==> config.mk <==
export PLATFORM = ihp-sg13g2
export DESIGN_NAME = icache_ctrl_flat
export DESIGN_NICKNAME = d
export VERILOG_FILES = /design/src/rtl/icache_ctrl_pkg.sv /design/src/rtl/icache_ctrl_if.sv /design/src/rtl/icache_ctrl_array.sv /design/src/rtl/icache_ctrl.sv /design/src/flat_wrapper.sv
export SDC_FILE = /design/constraint.sdc
export NUM_CORES = 2
export LEC_CHECK = 0
export ABC_AREA = 0
export BUFFER_PORTS_ARGS = -buffer_cell sg13g2_buf_2
export CAP_MARGIN = 10
export CORE_UTILIZATION = 47
export DETAILED_ROUTE_END_ITERATION = 10
export GPL_TIMING_DRIVEN = 0
export MAX_ROUTING_LAYER = Metal4
export PLACE_DENSITY = 0.67
export SYNTH_ARGS = -nofsm -noshare
export SYNTH_HDL_FRONTEND = slang
export SYNTH_HIERARCHICAL = 1
export SYNTH_SLANG_ARGS = --single-unit
==> constraint.sdc <==
create_clock -name clk -period 2.3 [get_ports clk]
set_clock_uncertainty 0.1 [all_clocks]
set_input_delay 0.345 -clock clk [delete_from_list [all_inputs] [get_ports clk]]
set_output_delay 0.345 -clock clk [all_outputs]
set_load 0.02 [all_outputs]
==> src/rtl/icache_ctrl_pkg.sv <==
// Shared constants, state encoding and address-split helpers for the
// direct-mapped instruction cache.
package icache_ctrl_pkg;

  localparam int DATA_WID  = 32;
  localparam int DEF_LINES = 16;
  localparam int DEF_WORDS = 4;

  typedef enum logic {
    IDLE   = 1'b0,
    REFILL = 1'b1
  } icache_state_e;

  // Field widths of a byte address split as {tag, index, word offset, 2'b00}.
  function automatic int off_w(input int words);
    return $clog2(words);
  endfunction

  function automatic int idx_w(input int lines);
    return $clog2(lines);
  endfunction

  function automatic int tag_w(input int lines, input int words);
    return 30 - $clog2(lines) - $clog2(words);
  endfunction

endpackage

==> src/rtl/icache_ctrl_if.sv <==
// Instruction-memory refill bus. mem_req/mem_addr are held by the cache until
// a one-cycle mem_rvalid pulse returns mem_rdata and completes that word.
interface icache_mem_if;
  import icache_ctrl_pkg::*;

  logic                mem_req;
  logic [31:0]         mem_addr;
  logic                mem_rvalid;
  logic [DATA_WID-1:0] mem_rdata;

  modport master (
    output mem_req,
    output mem_addr,
    input  mem_rvalid,
    input  mem_rdata
  );

  modport slave (
    input  mem_req,
    input  mem_addr,
    output mem_rvalid,
    output mem_rdata
  );

endinterface

==> src/rtl/icache_ctrl_array.sv <==
// Data, tag and valid storage for the instruction cache: combinational read
// port, one word/tag write port, and a single-cycle invalidate-all.
module icache_array
  import icache_ctrl_pkg::*;
#(
  parameter  int LINES = DEF_LINES,
  parameter  int WORDS = DEF_WORDS,
  localparam int OFF   = off_w(WORDS),
  localparam int IDX   = idx_w(LINES),
  localparam int TAG   = tag_w(LINES, WORDS)
) (
  input  logic                clk,
  input  logic                rst_n,
  input  logic [IDX-1:0]      rd_idx,
  input  logic [OFF-1:0]      rd_off,
  output logic [DATA_WID-1:0] rd_word,
  output logic [TAG-1:0]      rd_tag,
  output logic                rd_valid,
  input  logic                wr_en,
  input  logic [IDX-1:0]      wr_idx,
  input  logic [OFF-1:0]      wr_off,
  input  logic [DATA_WID-1:0] wr_word,
  input  logic                tag_we,
  input  logic [TAG-1:0]      wr_tag,
  input  logic                set_valid,
  input  logic                inval_all
);

  logic [DATA_WID-1:0] data_q [LINES][WORDS];
  logic [TAG-1:0]      tag_q  [LINES];
  logic [LINES-1:0]    valid_q;

  // Payload storage carries no reset; only the valid bits gate its use.
  always_ff @(posedge clk) begin
    if (wr_en) begin
      data_q[wr_idx][wr_off] <= wr_word;
    end
    if (tag_we) begin
      tag_q[wr_idx] <= wr_tag;
    end
  end

  always_ff @(posedge clk or negedge rst_n) begin
    if (!rst_n) begin
      valid_q <= '0;
    end else if (inval_all) begin
      valid_q <= '0;
    end else if (tag_we) begin
      valid_q[wr_idx] <= set_valid;
    end
  end

  assign rd_word  = data_q[rd_idx][rd_off];
  assign rd_tag   = tag_q[rd_idx];
  assign rd_valid = valid_q[rd_idx];

endmodule

==> src/rtl/icache_ctrl.sv <==
// Direct-mapped read-only instruction cache controller: zero-latency hits,
// in-order word-by-word line refill on a miss, fence.i flush.
module icache_ctrl
  import icache_ctrl_pkg::*;
#(
  parameter int LINES = DEF_LINES,
  parameter int WORDS = DEF_WORDS
) (
  input  logic                clk,
  input  logic                rst_n,
  input  logic [31:0]         pc_in,
  input  logic                flush,
  output logic [DATA_WID-1:0] inst_out,
  output logic                icache_stall,
  icache_mem_if.master        mem,
  output icache_state_e       state_dbg
);

  localparam int OFF  = off_w(WORDS);
  localparam int IDX  = idx_w(LINES);
  localparam int TAG  = tag_w(LINES, WORDS);
  localparam int BASE = TAG + IDX;

  logic [OFF-1:0]  pc_off;
  logic [IDX-1:0]  pc_idx;
  logic [TAG-1:0]  pc_tag;
  logic [BASE-1:0] pc_base;
  logic            unused_pc_bits;

  assign pc_off         = pc_in[OFF+1:2];
  assign pc_idx         = pc_in[IDX+OFF+1:OFF+2];
  assign pc_tag         = pc_in[31:IDX+OFF+2];
  assign pc_base        = pc_in[31:OFF+2];
  assign unused_pc_bits = ^pc_in[1:0];

  icache_state_e   state_q, state_d;
  logic [OFF-1:0]  cnt_q, cnt_d;
  logic [BASE-1:0] base_q, base_d;
  logic            flush_pend_q, flush_pend_d;

  logic [DATA_WID-1:0] rd_word;
  logic [TAG-1:0]      rd_tag;
  logic                rd_valid;
  logic                hit;
  logic                accept;
  logic                last_word;

  assign hit       = rd_valid && (rd_tag == pc_tag) && (state_q == IDLE);
  assign accept    = (state_q == REFILL) && mem.mem_rvalid;
  assign last_word = (cnt_q == OFF'(WORDS - 1));

  // Refill writes go to the latched miss line, never to the live pc_in line,
  // so a redirect mid-refill cannot corrupt another set.
  icache_array #(
    .LINES (LINES),
    .WORDS (WORDS)
  ) u_array (
    .clk       (clk),
    .rst_n     (rst_n),
    .rd_idx    (pc_idx),
    .rd_off    (pc_off),
    .rd_word   (rd_word),
    .rd_tag    (rd_tag),
    .rd_valid  (rd_valid),
    .wr_en     (accept),
    .wr_idx    (base_q[IDX-1:0]),
    .wr_off    (cnt_q),
    .wr_word   (mem.mem_rdata),
    .tag_we    (accept && last_word),
    .wr_tag    (base_q[BASE-1:IDX]),
    .set_valid (!(flush_pend_q || flush)),
    .inval_all (flush)
  );

  always_ff @(posedge clk or negedge rst_n) begin
    if (!rst_n) begin
      state_q      <= IDLE;
      cnt_q        <= '0;
      base_q       <= '0;
      flush_pend_q <= 1'b0;
    end else begin
      state_q      <= state_d;
      cnt_q        <= cnt_d;
      base_q       <= base_d;
      flush_pend_q <= flush_pend_d;
    end
  end

  always_comb begin
    state_d      = state_q;
    cnt_d        = cnt_q;
    base_d       = base_q;
    flush_pend_d = flush_pend_q;
    inst_out     = '0;
    icache_stall = 1'b1;
    mem.mem_req  = 1'b0;
    mem.mem_addr = '0;

    case (state_q)
      IDLE: begin
        if (hit) begin
          inst_out     = rd_word;
          icache_stall = 1'b0;
        end else begin
          state_d      = REFILL;
          base_d       = pc_base;
          cnt_d        = '0;
          flush_pend_d = 1'b0;
        end
      end
      REFILL: begin
        mem.mem_req  = 1'b1;
        mem.mem_addr = {base_q, cnt_q, 2'b00};
        if (flush) begin
          flush_pend_d = 1'b1;
        end
        if (accept) begin
          cnt_d = cnt_q + OFF'(1);
          if (last_word) begin
            state_d      = IDLE;
            flush_pend_d = 1'b0;
          end
        end
      end
      default: begin
        state_d = IDLE;
      end
    endcase
  end

  assign state_dbg = state_q;

endmodule

==> src/flat_wrapper.sv <==
// flat-port wrapper written by rule: the top's interface ports become plain ports
module icache_ctrl_flat import icache_ctrl_pkg::*;
#(
  parameter int LINES = DEF_LINES,
  parameter int WORDS = DEF_WORDS
)
  (clk, rst_n, pc_in, flush, inst_out, icache_stall, state_dbg, mem_mem_req, mem_mem_addr, mem_mem_rvalid, mem_mem_rdata);
  icache_mem_if mem_i ();
  input  logic clk;
  input  logic rst_n;
  input  logic [31:0] pc_in;
  input  logic flush;
  output logic [DATA_WID-1:0] inst_out;
  output logic icache_stall;
  output icache_state_e state_dbg;
  output wire logic [$bits(mem_i.mem_req)-1:0] mem_mem_req;
  output wire logic [$bits(mem_i.mem_addr)-1:0] mem_mem_addr;
  input wire logic [$bits(mem_i.mem_rvalid)-1:0] mem_mem_rvalid;
  input wire logic [$bits(mem_i.mem_rdata)-1:0] mem_mem_rdata;
  assign mem_mem_req = mem_i.mem_req;
  assign mem_mem_addr = mem_i.mem_addr;
  assign mem_i.mem_rvalid = mem_mem_rvalid;
  assign mem_i.mem_rdata = mem_mem_rdata;
  icache_ctrl #(.LINES(LINES), .WORDS(WORDS)) u_core (.clk(clk), .rst_n(rst_n), .pc_in(pc_in), .flush(flush), .inst_out(inst_out), .icache_stall(icache_stall), .mem(mem_i), .state_dbg(state_dbg));
endmodule
# Word-level counts from Yosys, hierarchy flattened
# Memory sizes are Yosys's and may differ from the RTL's.
# Index checks and enable logic that the tools add are counted.
dict set report op_classes {
  n_addsub 1
  order_cmp 6
  n_eq_ne 4
  mux 33
  bitwise_logic 4
  reduce_logical 11
}
# operator n
set ops {}
lappend ops {{32-bit 2-to-1 mux} 6}
lappend ops {{128-bit 2-to-1 mux} 1}
lappend ops {{32-bit binary-select mux with 2-bit select} 1}
lappend ops {{32-bit demux with 2-bit select} 1}
lappend ops {{16-bit 2-to-1 mux} 2}
lappend ops {{24-bit equality test} 1}
lappend ops {{16-bit bitwise mux} 1}
lappend ops {{1-bit 2-to-1 mux} 14}
lappend ops {{4-bit by 5-bit < comparator with 1-bit output (second input constant)} 2}
lappend ops {{3-bit >= comparator (second input constant)} 2}
lappend ops {{1-bit logical AND} 6}
lappend ops {{2-bit inverter with 3-bit output} 2}
lappend ops {{1-bit binary-select mux with 4-bit select} 1}
lappend ops {{1-bit demux with 4-bit select} 1}
lappend ops {{4-bit by 1-bit >= comparator with 1-bit output (second input constant)} 1}
lappend ops {{2-bit 2-to-1 mux} 2}
lappend ops {{2-bit != test (second input constant)} 2}
lappend ops {{1-bit case mux with 2 select lines} 2}
lappend ops {{2-bit case mux with 2 select lines} 1}
lappend ops {{2-bit AND reduction} 2}
lappend ops {{3-bit by 1-bit < comparator with 1-bit output (second input constant)} 1}
lappend ops {{2-bit by 1-bit adder with 2-bit output (second input constant)} 1}
lappend ops {{2-bit equality test (second input constant)} 1}
lappend ops {{1-bit inverter} 2}
lappend ops {{other kinds (3)} 3}
dict set report word_totals {
  regBits 48
  ram_bits 2432
  inputBits 68
  output_inout_bits 67
  n_memories 2
}
# memory depth word_bits rd rd_clocked_by_memory_dff write_ports line_no
set memory_table {}
lappend memory_table {u_core.u_array.data_q 16 128 1 0 1 icache_ctrl_array.sv:29} ;# logic [DATA_WID-1:0] data_q [LINES][WORDS];
lappend memory_table {u_core.u_array.tag_q 16 24 1 0 1 icache_ctrl_array.sv:30} ;# logic [TAG-1:0] tag_q [LINES];

# Longest topological paths before layout
dict set report logic_depth {
  depth_word 7
  depth_mapped 15
  depth_no_buf 9
}

# Modules after synthesis
# The synthesis kept the hierarchy.
# module instances cells_each area_per_inst_um2 seq_area_each_um2
set by_module_without_submodules {}
lappend by_module_without_submodules {icache_array 1 6888 212797.7 119924.6}
lappend by_module_without_submodules {icache_ctrl 1 188 3559.9 1567.6}

# Worst setup path after synthesis
# No wires, ideal clock.
dict set report synth_timing {
  path_kind {in2out}
  start {in pc_in[6]}
  end {out inst_out[11]}
  arrival_ns 2.042
  t_required_ns 1.855
  setup_slack_ns -0.187
  cell_stages 14
  n_path_buf 7
  path_cell_list {buf_16 > buf_16 > buf_8 > buf_8 > buf_8 > mux4_1 > mux4_1 > xnor2_1 > nand4_1 > nor4_2 > and2_1 > buf_8 > buf_8 > and2_1}
}
dict set report synth_between {
  elab_chain_cells 6
  word_cells_on_any_way 12
  classes_between {eq/ne: 1; mux: 7; reduce/logical: 2; memory: 2}
}
# element line_no
set synth_lines {}
lappend synth_lines {{start, declared} flat_wrapper.sv:11} ;# input logic [31:0] pc_in;
lappend synth_lines {{memory 16 x 24 bit} --}
lappend synth_lines {{named net u_core.rd_tag[16]} icache_ctrl.sv:42} ;# logic [TAG-1:0] rd_tag;
lappend synth_lines {{24-bit equality test} icache_ctrl.sv:48} ;# assign hit = rd_valid && (rd_tag == pc_tag) && (state_q == IDLE);
lappend synth_lines {{1-bit logical AND (2 in series)} icache_ctrl.sv:48}
lappend synth_lines {{32-bit 2-to-1 mux} icache_ctrl.sv:101} ;# if (hit) begin
lappend synth_lines {{32-bit 2-to-1 mux} icache_ctrl.sv:99} ;# case (state_q)
lappend synth_lines {{end, declared} flat_wrapper.sv:13} ;# output logic [DATA_WID-1:0] inst_out;
# The timed path passes the listed nets, and every way through them passes these cells. The select of a mux whose other input is x is not followed.

# Worst setup path in the final report
dict set report layout_timing {
  start {in pc_in[7]}
  end {reg u_core.base_q[13]}
}
dict set report layout_between {
  elab_chain_cells 6
  word_cells_on_any_way 8
  classes_between {eq/ne: 1; mux: 2; bitwise: 1; reduce/logical: 3; memory: 1}
}
# element line_no
set layout_lines {}
lappend layout_lines {{memory 16 x 24 bit} --}
lappend layout_lines {{named net u_core.rd_tag[7]} icache_ctrl.sv:42}
lappend layout_lines {{24-bit equality test} icache_ctrl.sv:48}
lappend layout_lines {{1-bit logical AND (2 in series)} icache_ctrl.sv:48}
lappend layout_lines {{1-bit inverter (no line)} --}
lappend layout_lines {{2-bit AND reduction (no line)} --}
lappend layout_lines {{end signal, assigned} icache_ctrl.sv:84} ;# base_q <= base_d;
lappend layout_lines {{end, declared} icache_ctrl.sv:38} ;# logic [BASE-1:0] base_q, base_d;
# The timed path passes the listed nets, and every way through them passes these cells. The select of a mux whose other input is x is not followed.
# A chain may end at the register's enable or synchronous reset.

==> results.toml <==
[yosys]
synth_cell_types = 39
synth.top_cell.area_share_pct = 56.2
yosysWarnings = 5
synth.cell_area_um2 = 216000
synth-seq-cells = 2480
ys_seq_area_share_pct = 56.2
yosysTopAreaCell = "dfrbpq_1"
ys_dominant_reg_cell = "dfrbpq_1"
avgSynthCellArea_um2 = 30.6
synth_cells = 7076
synth_area_leaders = "dfrbpq_1 56%, mux2_1 21%, mux4_1 13%, buf_16 2.8%, buf_8 2.6%"

[global_routing]
grt_usage_pct = 23.4
grt_pass1_vias = 77000
grt_max_degree = 17
grt_pass1_wl_um = 899000
antenna_found_initial = 21
grt-ovfl-total = 0

[placement]
hpwl_um = 550000
portBuffers = 97
place_area_um2 = 240000
dp.cells = 10300
routabilityCongestion = 0.638

[drt]
first_pass_iters = 5
ant_nets = 0
vias = 76800
drtIter0Drc = 7103
via_per_inst = 7.07
drc = 0
wl_per_cell_um = 64.1
routed_wl_um = 696000

[cts]
ctsLongestPathBuffers = 4
numClockSinks = 2480
tritoncts = "built"
htreeDepth = 6
cts_made_buffers = 392
cts.clk_slew.worst_paths_ps = 20
cts_root_buf = "buf_16"
insertion_delay_ps = 480

[die]
taps = 0
rows = 179
die_w_um = 713
die_h_um = 713
dieArea_um2 = 509000
core_um2 = 459000
ios = 135
initial_core_util_pct = 47.2

[layout]
final_util_pct = 57.7
final_cells = 10900
drive_above_1_share_pct = 12.4
fillers = 21400
final_nets = 10900
area_delta_synth_final_pct = 22.3
postLayoutCellArea_um2 = 265000

[setup_path]
crit_path_max_fanout = 8
r2r_slack_ps = -1060
critical_path_arrival_ps = 4230
slowest_stage = "nand4_1"
crit_buf_inv = 31
cp_top_family = "buffers and inverters"
crit_path_max_incr_delay_ps = 310
worstPathRequired_ps = 2550
end_kind = "register"
critPathLaunchType = "input port"
crit_top_cell = "buf_1"
path_class = "in2reg"

[sta]
drv_fanout = 2
max_freq_mhz = 251
min_period_ps = 3980
maxSlewViolCount = 0
max_slew_margin_pct = 58.3
setup_tns_ps = -153340
rsz0062_at_grt = "true"
worst_pin_slew_ps = 1050
setup_viol = 875
hold_violations = 0
fin_crit_sh_pct = 173
setup_ws_ps = -1680

[power]
peakVddDrop_mv = 13.4
total_power_mw = 155
power_density_nw_per_um2 = 586
p_leak_nw = 14500

[hold_path]
hold_path_class = "reg2reg"

[status]
status = "finished with violations"
violations = "max-fanout violations, negative setup slack"

[flow_run]
maxCapViolations = 0
==> stage by stage <==
stage,setup WS [ps],hold slack [ps]
finish,-1680,209
global route,-1700,0.660
CTS,-1630,6.21
detailed placement,-5060,206
global placement,-1840,207
floorplan,-103,197
==> sequential cells by signal, summed over array words and instances, names as in the netlist <==
name and flops:
u_core/base_q 28, u_core/state_dbg 1, u_core/u_array/data_q 2048, u_core/flush_pend_q 1, u_core/u_array/tag_q 384, u_core/u_array/valid_q 16
u_core/cnt_q 2
==> cells in the mapped netlist, types with 6 or more instances <==
cell type / count
buf_16: 133
nand2_2: 9
buf_2: 23
o21ai_1: 17
mux4_1: 727
xnor2_1: 25
inv_1: 9
buf_8: 240
a21oi_1: 7
a221oi_1: 23
dfrbpq_1: 2480
nor2_1: 58
and2_1: 70
a21o_1: 6
nor4_1: 19
nor2_2: 39
a22oi_1: 14
nand2_1: 25
mux2_2: 8
nand3_1: 21
buf_4: 143
nor2b_1: 67
nand2b_1: 9
or2_1: 7
buf_1: 318
nand4_1: 12
mux2_1: 2548
==> logic make-up after synthesis <==
group / after synthesis / synth area share, %
xor+xnor: 26 / 0.174
other cells: 2 / 0.00671
flops: 2480 / 56.2
simple gates: 351 / 1.50
buf+inv: 866 / 7.55
mux: 3283 / 34.2
compound gates: 68 / 0.367
==> what timing repair did <==
item / in CTS / in global routing
hold buffers: 46 / 2
pin swaps: 22 / 15
endpoints found under the setup margin: 1921 / 1673
endpoints found under the hold margin: 78 / 3
resized for setup: 404 / 122
setup buffers: 82 / 76
==> cell usage in the layout, fill, tap and decap left out, types with 4 or more instances in the layout <==
master         instances
a21o_1                 6
a21oi_1                6
a221oi_1              23
a22oi_1               14
and2_1                38
and2_2                32
antennanp              4
buf_1                921
buf_16               616
buf_2                147
buf_4                135
buf_8                339
dfrbpq_1            2479
dlygate4sd3_1         48
inv_1                  8
mux2_1              2548
mux2_2                 8
mux4_1               727
nand2_1               25
nand2_2                9
nand2b_1               9
nand3_1               21
nand4_1               12
nor2_1                55
nor2_2                42
nor2b_1               66
nor2b_2                4
nor4_1                14
nor4_2                 8
o21ai_1               17
or2_1                  7
tiehi               2432
xnor2_1               25
==> where the power goes <==
part           internal (mW)  total, mW  switching, mW
Combinational           16.1       27.1           11.1
Sequential              82.5       88.8           6.23
Clock                   25.5       39.3           13.8
Total                    124        155           31.1
==> metal layers <==
metal / global-route usage (%) / vias to the layer above / wire length, µm / part of all wire, %
Metal4: 2.06 / 0 / 51700 / 7.4
Metal5: - / - / 0 / 0
Metal3: 28.0 / 3465 / 316000 / 45
Metal1: - / 34200 / - / -
Metal2: 39.0 / 39200 / 329000 / 47
==> cell type report <==
type | count | area (µm²) | area share [%]
repair buffers | 950 | 11200 | 4.23
flip-flops and latches | 2480 | 121000 | 45.9
multi-input cells | 3728 | 78700 | 29.7
diodes | 4 | 21.8 | 0.00823
tie cells | 2434 | 17700 | 6.68
plain buffers | 853 | 17300 | 6.52
inverters | 9 | 50.8 | 0.0192
clock buffers | 403 | 18300 | 6.90
==> path summary, 6_finish.rpt <==
kind / cells after the start / from / to
max: 37 / pc_in[7] / u_core/base_q[13]
min: 1 / u_core/cnt_q[0] / u_core/cnt_q[0]
min reg2reg: 1 / u_core/cnt_q[0] / u_core/cnt_q[0]
max in group asynchronous: 5 / rst_n / u_core/state_dbg
max reg2reg: 28 / u_core/u_array/tag_q[7][7] / u_core/base_q[13]
min in group asynchronous: 3 / rst_n / u_core/base_q[12]
Power figures use the tool's default switching activity.
